## src/rtl/encrypt_sched_pkg.sv

```systemverilog
// rtl/encrypt_sched_pkg.sv - key/block widths, FSM encodings and helpers shared by encrypt_sched and its benches
`ifndef ENCRYPT_SCHED_PARAMS
`define ENCRYPT_SCHED_PARAMS
`define N_K 16
`define N_B 16
`define ENCRYPT_SCHED_IDLE 2'd0
`define ENCRYPT_SCHED_WAIT 2'd1
`define ENCRYPT_SCHED_DONE 2'd2
`endif

package encrypt_sched_pkg;

    localparam int N_K = `N_K;
    localparam int N_B = `N_B;

    typedef enum logic [1:0] {
        ST_IDLE = `ENCRYPT_SCHED_IDLE,
        ST_WAIT = `ENCRYPT_SCHED_WAIT,
        ST_DONE = `ENCRYPT_SCHED_DONE
    } state_t;

    function automatic int id_width(input int n);
        return (n > 1) ? $clog2(n) : 1;
    endfunction

endpackage

```

## src/rtl/encrypt_sched_comb.sv

```systemverilog
// rtl/encrypt_sched_comb.sv - encrypt_comb: single-cycle combinational block mixer shared by encrypt_sched
module encrypt_comb
    import encrypt_sched_pkg::*;
(
    input  logic [N_K-1:0] k,
    input  logic [N_B-1:0] m,
    output logic [N_B-1:0] c
);

    logic [N_B-1:0] x;
    logic [N_K-1:0] k_swap;

    // whiten, rotate left by 3, then add the half-swapped key
    assign x      = m ^ N_B'(k);
    assign k_swap = {k[N_K/2-1:0], k[N_K-1:N_K/2]};
    assign c      = {x[N_B-4:0], x[N_B-1:N_B-3]} + N_B'(k_swap);

endmodule

```

## src/rtl/encrypt_sched.sv

```systemverilog
// rtl/encrypt_sched.sv - round-robin scheduler sharing one encrypt_comb; ENCRYPT_SCHED_STATS_EN adds done_cnt
module encrypt_sched
    import encrypt_sched_pkg::*;
#(
    parameter  int N_REQ  = 2,
    parameter  int SETTLE = 2,
    parameter  int CNT_W  = 16,
    localparam int ID_W   = id_width(N_REQ)
) (
    input  logic                 clk,
    input  logic                 rst_n,
    input  logic [N_REQ-1:0]     req_valid,
    output logic [N_REQ-1:0]     req_ready,
    input  logic [N_REQ*N_K-1:0] req_k,
    input  logic [N_REQ*N_B-1:0] req_m,
    output logic                 rsp_valid,
    input  logic                 rsp_ready,
    output logic [ID_W-1:0]      rsp_id,
    output logic [N_B-1:0]       rsp_c,
`ifdef ENCRYPT_SCHED_STATS_EN
    output logic [CNT_W-1:0]     done_cnt,
`endif
    output logic                 busy
);

    localparam int CW = id_width(SETTLE);

    state_t          state;
    logic [ID_W-1:0] ptr;
    logic [ID_W-1:0] id_q;
    logic [CW-1:0]   cnt;
    logic [N_K-1:0]  k_q;
    logic [N_B-1:0]  m_q;
    logic [N_B-1:0]  c_w;
    logic [ID_W:0]   pick;
    logic            gnt_any;
    logic [ID_W-1:0] gnt_idx;

    // Scan downward so the nearest valid requester after p overwrites farther ones.
    function automatic logic [ID_W:0] rr_pick(input logic [N_REQ-1:0] v, input logic [ID_W-1:0] p);
        logic [ID_W:0] r;
        int            idx;
        r = '0;
        for (int off = N_REQ; off >= 1; off--) begin
            idx = (int'(p) + off) % N_REQ;
            if (v[idx]) r = {1'b1, idx[ID_W-1:0]};
        end
        return r;
    endfunction

    assign pick      = rr_pick(req_valid, ptr);
    assign gnt_any   = pick[ID_W];
    assign gnt_idx   = pick[ID_W-1:0];
    assign req_ready = (state == ST_IDLE && gnt_any) ? (N_REQ'(1) << gnt_idx) : '0;
    assign busy      = (state != ST_IDLE);

    encrypt_comb u_comb (
        .k (k_q),
        .m (m_q),
        .c (c_w)
    );

    always_ff @(posedge clk or negedge rst_n) begin
        if (!rst_n) begin
            state     <= ST_IDLE;
            ptr       <= ID_W'(N_REQ - 1);
            id_q      <= '0;
            cnt       <= '0;
            k_q       <= '0;
            m_q       <= '0;
            rsp_valid <= 1'b0;
            rsp_id    <= '0;
            rsp_c     <= '0;
`ifdef ENCRYPT_SCHED_STATS_EN
            done_cnt  <= '0;
`endif
        end else begin
            case (state)
                ST_IDLE: begin
                    if (gnt_any) begin
                        k_q   <= req_k[int'(gnt_idx)*N_K +: N_K];
                        m_q   <= req_m[int'(gnt_idx)*N_B +: N_B];
                        id_q  <= gnt_idx;
                        cnt   <= CW'(SETTLE - 1);
                        state <= ST_WAIT;
                    end
                end
                ST_WAIT: begin
                    if (cnt == '0) begin
                        rsp_c     <= c_w;
                        rsp_id    <= id_q;
                        rsp_valid <= 1'b1;
                        state     <= ST_DONE;
                    end else begin
                        cnt <= cnt - CW'(1);
                    end
                end
                ST_DONE: begin
                    if (rsp_ready) begin
                        rsp_valid <= 1'b0;
                        ptr       <= id_q;
                        state     <= ST_IDLE;
`ifdef ENCRYPT_SCHED_STATS_EN
                        done_cnt  <= done_cnt + CNT_W'(1);
`endif
                    end
                end
                default: state <= ST_IDLE;
            endcase
        end
    end

endmodule

```

## config.mk

```make
export PLATFORM = asap7
export DESIGN_NAME = encrypt_sched
export DESIGN_NICKNAME = d
export VERILOG_FILES = /design/src/rtl/encrypt_sched_pkg.sv /design/src/rtl/encrypt_sched_comb.sv /design/src/rtl/encrypt_sched.sv
export SDC_FILE = /design/constraint.sdc
export NUM_CORES = 1
export LEC_CHECK = 0
export BUFFER_PORTS_ARGS = -buffer_cell BUFx2_ASAP7_75t_R
export CORE_MARGIN = 3
export CORE_UTILIZATION = 61
export CORNER = BC
export DETAILED_ROUTE_END_ITERATION = 16
export PLACE_DENSITY = 0.86
export REMOVE_ABC_BUFFERS = 1
export SLEW_MARGIN = 10
export SYNTH_ARGS = -nofsm -noshare
export SYNTH_HDL_FRONTEND = slang
export SYNTH_SLANG_ARGS = --single-unit
```

## constraint.sdc

```tcl
# times in ps, capacitances in fF
create_clock -name clk -period 420 [get_ports clk]
set_input_delay 21 -clock clk [delete_from_list [all_inputs] [get_ports clk]]
set_output_delay 21 -clock clk [all_outputs]
set_load 2 [all_outputs]
```

Word level (Yosys, flattened, before mapping)
Index checks and enable logic that the tools add are counted.
- $add $sub $neg: 4
- magnitude comparators: 2
- eq/ne operators: 5
- shifts and indexed selects: 3
- muxes and demuxes: 19
- bitwise operators: 4
- reductions and logical operators: 11
- operator list (operator ; count):
    variable part select 32 x 6 -> 16 bit ; 2
    adder 16 bit ; 1
    bitwise XOR 16 bit ; 1
    two-way mux 2 bit ; 6
    two-way mux 1 bit ; 10
    AND reduction 2 bit ; 4
    < comparator 2 x 3 -> 1 bit (second input constant) ; 2
    inequality test 2 bit (second input constant) ; 3
    case mux 2 bit (3 select lines) ; 1
    AND reduction 3 bit ; 2
    nonzero test 2 bit ; 3
    case mux 1 bit (2 select lines) ; 2
    adder 1 bit (second input constant) ; 2
    AND 1 bit (first input constant) ; 2
    == test 2 x 1 -> 1 bit (second input constant) ; 1
    == test 2 bit (second input constant) ; 1
    zero test 2 bit ; 1
    << shifter 1 x 1 -> 2 bit (first input constant) ; 1
    logical AND 1 bit ; 1
    NOT 1 bit ; 1
    subtractor 1 bit (second input constant) ; 1
- register bits after elaboration: 55
- input port bits: 69
- output and inout bits: 21

Longest topological paths before layout
Gate-level depths: netlist of run 1.
- word-level depth: 9
- depth in mapped cells: 9
- depth with buffers taken out: 9

Cells and area by module
From an unflattened synthesis of run 1, not the netlist that was laid out.
- cell total of the unflattened synthesis: 371
- area, all modules: 52.721 um^2
- by module, submodules not included (module ; instances ; cells each ; area an instance (um^2) ; seq. area each (um^2)):
    encrypt_sched ; 1 ; 268 ; 39.162 ; 20.849
    encrypt_comb ; 1 ; 103 ; 13.559 ; 0.000

Worst setup path after synthesis of run 1
No wires, ideal clock.
- path kind: reg-to-reg
- start point: reg k_q[13]
- end point: reg rsp_c[12]
- library setup time: 14.9 ps
- data arrival time: 246.6 ps
- data required time: 405.1 ps
- setup slack: 158.5 ps
- cell stages (with the launch flop): 10
- path buffers: 0
- clock period less this slack: 261.5 ps
- path through: DFFASRHQNx1 > XNOR2x2 > OR2x2 > FAx1 > INVx1 > OR3x1 > AO21x2 > AOI22x1 > OR4x1 > AND5x2
- word-level cells in the longest chain between the ends: 2
- RTL lines (element ; RTL line ; text):
    start, declared ; encrypt_sched.sv:32 ; logic [N_K-1:0] k_q;
    start signal, assigned ; encrypt_sched.sv:81 ; k_q <= req_k[int'(gnt_idx)*N_K +: N_K];
    bitwise XOR 16 bit ; encrypt_sched_comb.sv:14 ; assign x = m ^ N_B'(k);
    adder 16 bit (*) ; encrypt_sched_comb.sv:16 ; assign c = {x[N_B-4:0], x[N_B-1:N_B-3]} + N_B'(k_swap);
    end signal, assigned ; encrypt_sched.sv:90 ; rsp_c <= c_w;
    end, declared ; encrypt_sched.sv:19 ; output logic [N_B-1:0] rsp_c,
Every way passes the cells marked *; elsewhere a longest branch is shown, timed or not.
A chain may end at the register's enable or synchronous reset.

Worst setup path after layout of run 1
- start point: reg state[0]
- end point: out req_ready[0]
- word-level cells in the longest chain between the ends: 3
- RTL lines (element ; RTL line ; text):
    start, declared ; encrypt_sched.sv:28 ; state_t state;
    start signal, assigned ; encrypt_sched.sv:65 ; state <= ST_IDLE;
    start signal, assigned ; encrypt_sched.sv:85 ; state <= ST_WAIT;
    start signal, assigned ; encrypt_sched.sv:93 ; state <= ST_DONE;
    zero test 2 bit ; encrypt_sched.sv:54 ; assign req_ready = (state == ST_IDLE && gnt_any) ? (N_REQ'(1) << gnt_idx) : '0;
    logical AND 1 bit ; encrypt_sched.sv:54 ;
    two-way mux 2 bit ; encrypt_sched.sv:54 ;
    end, declared ; encrypt_sched.sv:13 ; output logic [N_REQ-1:0] req_ready,
Every way passes these cells.

==> impl_metrics.csv, run 1 <==
group,metric,value,unit
outcome,status,"finished clean",
finish,fin_area,69.8,sq um
clock_tree,cts_tree,"built",
worst_setup_path,cp.required,399,ps
sta,setup_viol,0,
yosys,synth.cell_area,56.0,sq um
placed_design,dpl_cell_area,65.6,sq um
clock_tree,cts.sinks,55,
finish,antenna-diode-count,0,
drt,wl,1290,um
yosys,yosysMostFrequentCell,"INVx1",
drt,wl_m2,385,um
clock_tree,cts_setup_buffers,0,
die,io-pin-count,90,
grt,grt_usage,0.0624,
clock_tree,htreeDepth,2,
clock_tree,cts_resized,0,
yosys,avgSynthCellArea,0.143,sq um
min_path,min_path_cells,4,
grt,grt_max_degree,56,
drt,dr_wl_m3,588,um
sta,fin_setup_tns,0,ps
drt,wl_m4,240,um
finish,nNetsFinal,644,
clock_tree,clk_pin_slew,38,ps
drt,drt_iter0_drc,123,
placed_design,io_buffers,89,
die,die_area,243,sq um
drt,first_pass_iters,4,
worst_setup_path,rrSetupSlack,139,ps
die,core_area,87.2,sq um
placed_design,gp_congestion,0.560,
worst_setup_path,crit_type,"reg -> out",
worst_setup_path,cp_cell_sequence,"AND2x2 > OAI21x1 > BUFx3 > NOR2x1 > BUFx2",
sta,fin_crit,289,ps
drt,ant_nets,0,
die,initial_utilization,0.641,
sta,finClkSkew,5.54,ps
yosys,synth-main-ff-cell,"DFFASRHQNx1",
yosys,synth.area.top_cells,"DFFASRHQNx1 37%, NAND2x1 5.6%, XNOR2x2 5.4%, AOI21x1 5.0%, OA211x2 5.0%",
grt,grt_pass1_wl,1990,um
grt,grt_pass1_vias,3953,
drt,drcViolationCount,0,
yosys,ys_ff_latch,55,
die,die-width,15.6,um
worst_setup_path,r2r_cells,9,
sta,finalHoldViolCount,0,
clock_tree,ctsHoldBuffers,30,
worst_setup_path,cpPeakStageDelay,63,ps
worst_setup_path,end_kind,"output pin",
clock_tree,cts_inserted_buffers,5,
sta,fin_crit_sh,0.687,
worst_setup_path,r2r_start,"k_q[13]",
sta,relSlewSlack,0.431,
drt,vias,4231,
clock_tree,cts_buffer_depth,2,
worst_setup_path,crit_arrival,268,ps
drt,viasPerCell,6.58,
min_path,hold_class,"in -> reg",
sta,whs,2.28,ps
sta,slew_viol_final,0,
placed_design,dp_hpwl,1020,um
sta,rsz0062_at_grt,"no",
drt,wl_per_cell,2.01,um
yosys,ys_types,39,
sta,clock.fmax,3.46,GHz
yosys,yosys.area.top_type,"DFFASRHQNx1",
min_path,min_to,"k_q[10]",
worst_setup_path,crit_path_top_delay_cell,"DFFASRHQNx1",
worst_setup_path,start_kind,"flop",
yosys,synth_top_area_frac,0.373,
yosys,synthCells,392,
run,drv_cap,0,
clock_tree,clock_latency,44,ps
yosys,seq_area_frac_synth,0.373,
yosys,netlist_top_cells_count,"63 x INVx1, 55 x DFFASRHQNx1, 36 x NAND2x1",
grt,grt-ovfl-total,0,
worst_setup_path,path_max_fanout,35,
yosys,async_flop_share,1.00,
finish,area_delta_synth_final,24.8,%
yosys,yosysWarnings,1,
worst_setup_path,r2r_end,"rsp_c[12]",
min_path,worstHoldStart,"req_k[26]",
clock_tree,root_buffer,"BUFx2",
die,rows,34,
finish,layout-drive-gt1-share,0.494,
sta,tightest_slew,182,ps
finish,post-route-util,0.800,
die,die_h,15.6,um
cell families (layout without fill, tap and decap cells):
logic type               after synthesis  after routing  synth area share
adder cells (fa/ha/maj)               11             11            0.0271
AND/OR/NAND/NOR                       98             98             0.166
XOR/XNOR                              39             39             0.115
AO/OA/AOI/OAI                        109            109             0.247
buffers and inverters                 79            208            0.0714
flip-flops                            55             55             0.373
other                                  1             55          0.000782
how the worst max path moves through the flow:
stage / start / to / slack [ps]
floorplan: k_q[13] / rsp_c[12] / 158
global placement: k_q[13] / rsp_c[12] / 152
detailed placement: k_q[13] / rsp_c[12] / 149
CTS: state[0] / req_ready[0] / 130
global route: state[0] / req_ready[0] / 120
finish: state[0] / req_ready[0] / 131
worst max-delay path, delay by kind of cell (launching register included):
kind                   cells  cell delay, ps
DFF                        1              63
AOI/OAI and AO/OA          1               7
buffers and inverters      2              70
and+or+nand+nor            2              77
placed cells by master, fill, tap and decap left out, types with 2 or more instances in the layout:
cell type / netlist / layout
OAI21x1: 5 / 5
OA22x2: 4 / 4
AOI22x1: 3 / 3
AO211x2: 3 / 3
XOR2x2: 6 / 6
AOI211x1: 2 / 2
OA211x2: 24 / 24
NOR3x1: 2 / 2
OR4x1: 7 / 7
INVx1: 63 / 63
OR2x2: 22 / 22
OA21x2: 19 / 19
NOR2x1: 4 / 4
AO222x2: 11 / 11
OR3x1: 7 / 7
DFFASRHQNx1: 55 / 55
XNOR2x1: 14 / 14
OR2x4: 3 / 3
AND2x2: 10 / 10
NAND2x1: 36 / 36
AO21x1: 9 / 9
AOI21x1: 24 / 24
BUFx2: 15 / 142
TIEHIx1: 1 / 55
MAJx2: 10 / 10
OA31x2: 2 / 2
XNOR2x2: 19 / 19
routing by layer:
metal	GRT usage	up-vias	share of wire
M1	-	1612	-
M3	0.119	270	0.46
M2	0.110	2299	0.30
M4	0.0535	50	0.19
M5	0.0253	0	0.059
M6	0	0	0
M7	0	-	0
sequential cells by signal, indices dropped and copies added, names as in the netlist:
register	flops
state	2
id_q	1
k_q	16
ptr	1
cnt	1
m_q	16
rsp_valid	1
rsp_c	16
rsp_id	1
per-stage QoR:
step	worst slack [ps]	instances
final	131	643
after global routing	120	643
after CTS	130	626
after detailed placement	149	588
after global placement	152	588
after floorplan	158	430
cell type report:
type	count	area, sq um
multi-input cells	257	31.1
tie cells	55	2.41
fillers	403	17.4
clock inverters	1	0.0875
flip-flops and latches	55	20.8
inverters	63	2.76
well taps	68	1.98
clock buffers	7	0.671
repair buffers	137	10.0
Power of run 1 is not shown: default switching activity piles up to over one toggle a cycle in this logic, so the estimate is an artifact.
==> run 2, diff against run 1 <==
--- a/config.mk
+++ b/config.mk
@@ -5,12 +5,13 @@
 export SDC_FILE = /design/constraint.sdc
 export NUM_CORES = 1
 export LEC_CHECK = 0
+export ABC_AREA = 1
 export BUFFER_PORTS_ARGS = -buffer_cell BUFx2_ASAP7_75t_R
 export CORE_MARGIN = 3
-export CORE_UTILIZATION = 61
+export CORE_UTILIZATION = 51
 export CORNER = BC
 export DETAILED_ROUTE_END_ITERATION = 16
-export PLACE_DENSITY = 0.86
+export PLACE_DENSITY = 0.77
 export REMOVE_ABC_BUFFERS = 1
 export SLEW_MARGIN = 10
 export SYNTH_ARGS = -nofsm -noshare
==> constraint.sdc (replaced) <==
# times in ps, capacitances in fF
create_clock -name clk -period 250 [get_ports clk]
set_input_delay 12.5 -clock clk [delete_from_list [all_inputs] [get_ports clk]]
set_output_delay 12.5 -clock clk [all_outputs]
set_load 2 [all_outputs]
==> impl_metrics.csv, run 2 <==
group,metric,value,unit
yosys,yosys.area.top_type,"DFFASRHQNx1",
drt,dr.max_layer_used,"M5",
sta,rsz0062_at_grt,"no",
sta,finClkSkew,5.72,ps
clock_tree,cts.sinks,55,
yosys,yosysMostFrequentCell,"INVx1",
yosys,seq_area_frac_synth,0.363,
placed_design,dp_hpwl,1100,um
sta,fin_crit_sh,0.962,
grt,grt-ovfl-total,0,
worst_setup_path,r2r_cells,8,
die,initial_utilization,0.529,
yosys,synthCells,432,
clock_tree,cts_inserted_buffers,5,
yosys,synth-main-ff-cell,"DFFASRHQNx1",
sta,setup_viol,0,
die,io-pin-count,90,
drt,drt_iter0_drc,79,
drt,wl,1440,um
grt,grt_usage,0.0608,
finish,area_delta_synth_final,32.1,%
drt,drcViolationCount,0,
finish,antenna-diode-count,0,
yosys,synth.area.top_cells,"DFFASRHQNx1 36%, AO21x1 9.0%, XOR2x2 8.9%, NOR2x1 6.8%, NAND2x1 5.8%",
drt,first_pass_iters,4,
worst_setup_path,r2r_end,"rsp_c[8]",
finish,final_cell_mix,"191 x BUFx2, 61 x INVx1, 58 x AO21x1",
finish,post-route-util,0.699,
worst_setup_path,crit_type,"reg -> reg",
yosys,async_flop_share,1.00,
finish,fin_cells,747,
drt,ant_nets,0,
clock_tree,clock_latency,45,ps
worst_setup_path,r2r_start,"k_q[13]",
yosys,synth.cell_area,57.5,sq um
die,core_area,109,sq um
grt,grt_pass1_vias,4449,
sta,fin_setup_tns,0,ps
clock_tree,root_buffer,"BUFx2",
sta,clock.fmax,4.16,GHz
drt,dr_wl_m3,667,um
die,die-width,16.6,um
clock_tree,cts_buffer_depth,2,
worst_setup_path,rrSetupSlack,9,ps
sta,fin_crit,241,ps
sta,finalHoldViolCount,0,
yosys,ys_ff_latch,55,
grt,grt_pass1_wl,2190,um
worst_setup_path,crit_arrival,272,ps
worst_setup_path,critPathLaunch,"k_q[13]",
yosys,ys_types,28,
worst_setup_path,cp.required,281,ps
yosys,avgSynthCellArea,0.133,sq um
clock_tree,clk_pin_slew,38,ps
worst_setup_path,end_kind,"flop",
drt,wl_m4,220,um
yosys,netlist_top_cells_count,"61 x INVx1, 59 x AO21x1, 55 x DFFASRHQNx1",
yosys,yosysWarnings,1,
clock_tree,cts_tree,"built",
placed_design,dp.cells,643,
finish,final_common_cell,"BUFx2",
worst_setup_path,start_kind,"flop",
finish,final.fill_count,525,
worst_setup_path,cp-endpoint,"rsp_c[8]",
die,rows,38,
drt,viasPerCell,6.17,
drt,vias,4611,
yosys,synth_top_area_frac,0.363,
run,drv_cap,0,
sta,setup_slack,9.43,ps
die,die_area,276,sq um
clock_tree,htreeDepth,2,
finish,nNetsFinal,741,
drt,wl_m2,431,um
drt,wl_per_cell,1.92,um
finish,top_regs,"k_q: 16 flops, m_q: 16 flops, rsp_c: 16 flops",
sta,tightest_slew,84.4,ps
min_path,hold_class,"in -> reg",
grt,grt_max_degree,32,
worst_setup_path,path_max_fanout,5,
outcome,status,"finished clean",
placed_design,dpl_worst_slack,14.8,ps
placed_design,gp_congestion,0.574,
die,die_h,16.6,um
finish,layout-drive-gt1-share,0.425,
placed_design,io_buffers,89,
sta,relSlewSlack,0.736,
sta,slew_viol_final,0,
==> run 2: changes by cell type after synthesis, sizes merged, moves of 8 or more <==
cell   delta
AO221    +11
OR3       -8
OR2      -24
MAJ      -10
AO222    -11
OAI21    +20
NOR2     +44
XOR2     +30
XNOR2    -27
OA211    -24
AO21     +50
NAND2     +8
OA21     +11
==> run 2: through the flow <==
stage	cell area (sq um)	hold slack (ps)
after floorplan	58.8	-13.3
after global placement	68.2	21.0
after detailed placement	68.2	22.9
after CTS	75.2	0.0325
after global routing	75.9	0.166
final	75.9	0.706
==> run 2: worst min-delay path by stage <==
stage	startpoint	endpoint	slack, ps	cells after the start
2_1_floorplan	rst_n	ptr	-13	0
3_3_place_gp	rsp_ready	state[1]	21	2
3_5_place_dp	rsp_ready	state[1]	23	2
4_1_cts	req_m[11]	m_q[11]	0.03	4
5_1_grt	req_k[14]	k_q[14]	0.2	4
6_report	req_k[8]	k_q[8]	0.7	4
==> run 2: repair_timing <==
item | 4_1_cts | 5_1_grt
endpoints found under the setup margin | 1 | 9
gates resized for setup | 1 | 1
endpoints found under the hold margin | 59 | 7
hold buffers | 87 | 10
setup buffers | 0 | 0
==> run 2: cell families after synthesis <==
logic type                 Yosys count  synth area share
adders and majority gates            1           0.00355
DFF                                 55             0.363
and+or+nand+nor                    107             0.179
buffers and inverters               80            0.0697
xor gates and xnor gates            42             0.119
other                                1          0.000761
AOI/OAI and AO/OA                  146             0.265
==> run 2: critical path: stages (launching register included) <==
cell,delay (ps)
DFFASRHQNx1,55
XOR2x2,27
NAND2x2,14
FAx1,26
NAND3x1,25
OAI21x1,20
AO21x1,22
XOR2x2,24
AO21x2,14
==> run 2: routing by layer <==
metal / vias up / global-route usage
M2: 2423 / 0.111
M1: 1802 / -
M3: 321 / 0.117
M7: - / 0
M4: 65 / 0.0377
M5: 0 / 0.0340
M6: 0 / 0
==> run 2: cell type report <==
| class | count | area, sq um | area share |
|---|---|---|---|
| Inverter | 65 | 2.92 | 0.0384 |
| Clock inverter | 2 | 0.160 | 0.00211 |
| Clock buffer | 5 | 0.365 | 0.00480 |
| Multi-Input combinational cell | 296 | 32.7 | 0.430 |
| Tap cell | 76 | 2.22 | 0.0292 |
| Timing Repair Buffer | 193 | 14.3 | 0.189 |
| Tie cell | 55 | 2.41 | 0.0317 |
| Sequential cell | 55 | 20.8 | 0.275 |
Power of run 2 is left out for the same reason.
==> run 3, diff against run 2 <==
--- a/config.mk
+++ b/config.mk
@@ -8,12 +8,14 @@
 export ABC_AREA = 1
 export BUFFER_PORTS_ARGS = -buffer_cell BUFx2_ASAP7_75t_R
 export CORE_MARGIN = 3
-export CORE_UTILIZATION = 51
+export CORE_UTILIZATION = 53
 export CORNER = BC
 export DETAILED_ROUTE_END_ITERATION = 16
-export PLACE_DENSITY = 0.77
+export PLACE_DENSITY = 0.78
 export REMOVE_ABC_BUFFERS = 1
 export SLEW_MARGIN = 10
 export SYNTH_ARGS = -nofsm -noshare
 export SYNTH_HDL_FRONTEND = slang
+export SYNTH_HIERARCHICAL = 1
+export SYNTH_MINIMUM_KEEP_SIZE = 0
 export SYNTH_SLANG_ARGS = --single-unit
==> impl_metrics.csv, run 3 <==
group,metric,value,unit
outcome,status,"finished clean",
die,die-width,17.7,um
finish,nNetsFinal,910,
yosys,synth.area.top_cells,"DFFASRHQNx1 29%, OAI21x1 14%, NAND2x2 9.6%, NOR2x1 9.2%, XOR2x2 7.5%",
placed_design,dpl_cell_area,82.9,sq um
yosys,synth_top_area_frac,0.286,
clock_tree,root_buffer,"BUFx4",
sta,finClkSkew,4.65,ps
sta,tightest_slew,87.2,ps
sta,fin_crit_sh,0.985,
finish,final.fill_count,638,
placed_design,dp_hpwl,1250,um
drt,ant_nets,0,
die,core_area,132,sq um
worst_setup_path,crit_arrival,279,ps
sta,relSlewSlack,0.727,
finish,final_cell_mix,"226 x BUFx2, 87 x INVx1, 85 x OAI21x1",
worst_setup_path,path_max_fanout,4,
placed_design,io_buffers,89,
yosys,avgSynthCellArea,0.131,sq um
clock_tree,cts_tree,"built",
worst_setup_path,cp_cell_sequence,"INVx1 > XOR2x2 > XOR2x2 > NAND2x1 > NOR2x1 > NAND2x1 > INVx2 > NAND2x1 > NAND3x1 > NAND2x2 > OA21x2",
clock_tree,cts_inserted_buffers,5,
finish,multi_input_area,44.3,sq um
sta,setup_viol,0,
yosys,synthCells,558,
grt,grt_pass1_wl,2670,um
worst_setup_path,crit_type,"reg -> reg",
sta,slew_viol_final,0,
finish,fin_area,93.6,sq um
run,drv_cap,0,
worst_setup_path,end_kind,"flop",
worst_setup_path,start_kind,"flop",
die,die_area,314,sq um
yosys,ys_ff_latch,55,
min_path,min_path_cells,6,
finish,antenna-diode-count,0,
yosys,yosys.area.top_type,"DFFASRHQNx1",
min_path,hold_class,"in -> reg",
worst_setup_path,critPathLaunch,"k_q[8]",
yosys,netlist_top_cells_count,"87 x INVx1, 85 x OAI21x1, 77 x NOR2x1",
die,die_h,17.7,um
drt,wl,1660,um
finish,layout-drive-gt1-share,0.455,
drt,dr.max_layer_used,"M5",
sta,finalHoldViolCount,0,
drt,drt_iter0_drc,43,
worst_setup_path,crit_path_top_delay_cell,"DFFASRHQNx1",
drt,viasPerCell,5.91,
sta,whs,1.65,ps
finish,final_common_cell,"BUFx2",
sta,rsz0062_at_grt,"no",
worst_setup_path,crit_top_cell,"NAND2x1",
yosys,ys_types,28,
clock_tree,cts.sinks,55,
die,initial_utilization,0.552,
grt,grt_pass1_vias,5495,
clock_tree,htreeDepth,2,
grt,grt_usage,0.0652,
yosys,yosysMostFrequentCell,"INVx1",
worst_setup_path,r2r_start,"k_q[8]",
drt,first_pass_iters,4,
placed_design,gp_congestion,0.569,
sta,fin_setup_tns,0,ps
drt,wl_m4,207,um
drt,vias,5468,
drt,wl_m2,500,um
yosys,yosysWarnings,33,
worst_setup_path,r2r_cells,11,
min_path,worstHoldStart,"req_m[21]",
die,io-pin-count,90,
drt,drcViolationCount,0,
worst_setup_path,cpPeakStageDelay,42,ps
yosys,synth-main-ff-cell,"DFFASRHQNx1",
finish,register_area,20.8,sq um
drt,dr_wl_m3,848,um
sta,setup_slack,3.81,ps
die,rows,42,
clock_tree,clk_pin_slew,24,ps
yosys,seq_area_frac_synth,0.286,
placed_design,dpl_worst_slack,13.2,ps
clock_tree,cts_buffer_depth,2,
sta,clock.fmax,4.06,GHz
drt,wl_per_cell,1.79,um
clock_tree,cts_setup_buffers,0,
clock_tree,clock_latency,47,ps
yosys,async_flop_share,1.00,
worst_setup_path,cp.required,283,ps
sta,fin_crit,246,ps
finish,area_delta_synth_final,28.3,%
finish,top_regs,"k_q: 16 flops, m_q: 16 flops, rsp_c: 16 flops",
grt,grt-ovfl-total,0,
yosys,synth.cell_area,73.0,sq um
grt,grt_max_degree,34,
[run 3: final timing paths]
path,slack [ps],to
setup / recovery,4,rsp_c[13]
min in group asynchronous,12,ptr
max in group asynchronous,201,k_q[0]
hold / removal,2,m_q[5]
hold reg to reg,39,rsp_valid
setup reg to reg,4,rsp_c[13]
[run 3: layout make-up]
class	count	area share
clock buffers	6	0.00623
clock inverters	2	0.00203
inverters	93	0.0460
multi-input cells	383	0.473
flip-flops and latches	55	0.223
well taps	84	0.0262
tie cells	55	0.0257
repair buffers	247	0.198
[run 3: metal layers]
layer / vias up / track usage
M7: - / 0
M6: 0 / 0
M4: 68 / 0.0334
M5: 0 / 0.0300
M2: 2940 / 0.117
M3: 269 / 0.137
M1: 2191 / -
[run 3: metrics by stage]
step                instances   util
global placement          781  0.627
global route              925  0.708
CTS                       925  0.707
finish                    925  0.708
detailed placement        781  0.627
floorplan                 586      -
[run 3: critical path, delay by kind of cell (launching register included)]
family / cells / cell delay (ps)
and+or+nand+nor: 6 / 82
xor gates and xnor gates: 2 / 63
DFF: 1 / 42
buffers and inverters: 2 / 26
AOI/OAI and AO/OA: 1 / 16
[run 3: cells by family after synthesis]
group,share of synthesized area
adder cells (fa/ha/maj),0.00280
XOR/XNOR,0.118
flip-flops,0.286
other,0.000599
buffers and inverters,0.106
AND/OR/NAND/NOR,0.280
AO/OA/AOI/OAI,0.207
[run 3: what timing repair did]
action | 4_1_cts | 5_1_grt
hold buffers | 136 | 0
hold endpoints to repair | 58 | 0
setup endpoints to repair | 0 | 1
gates resized for setup | 0 | 1
Power of run 3 is left out for the same reason.
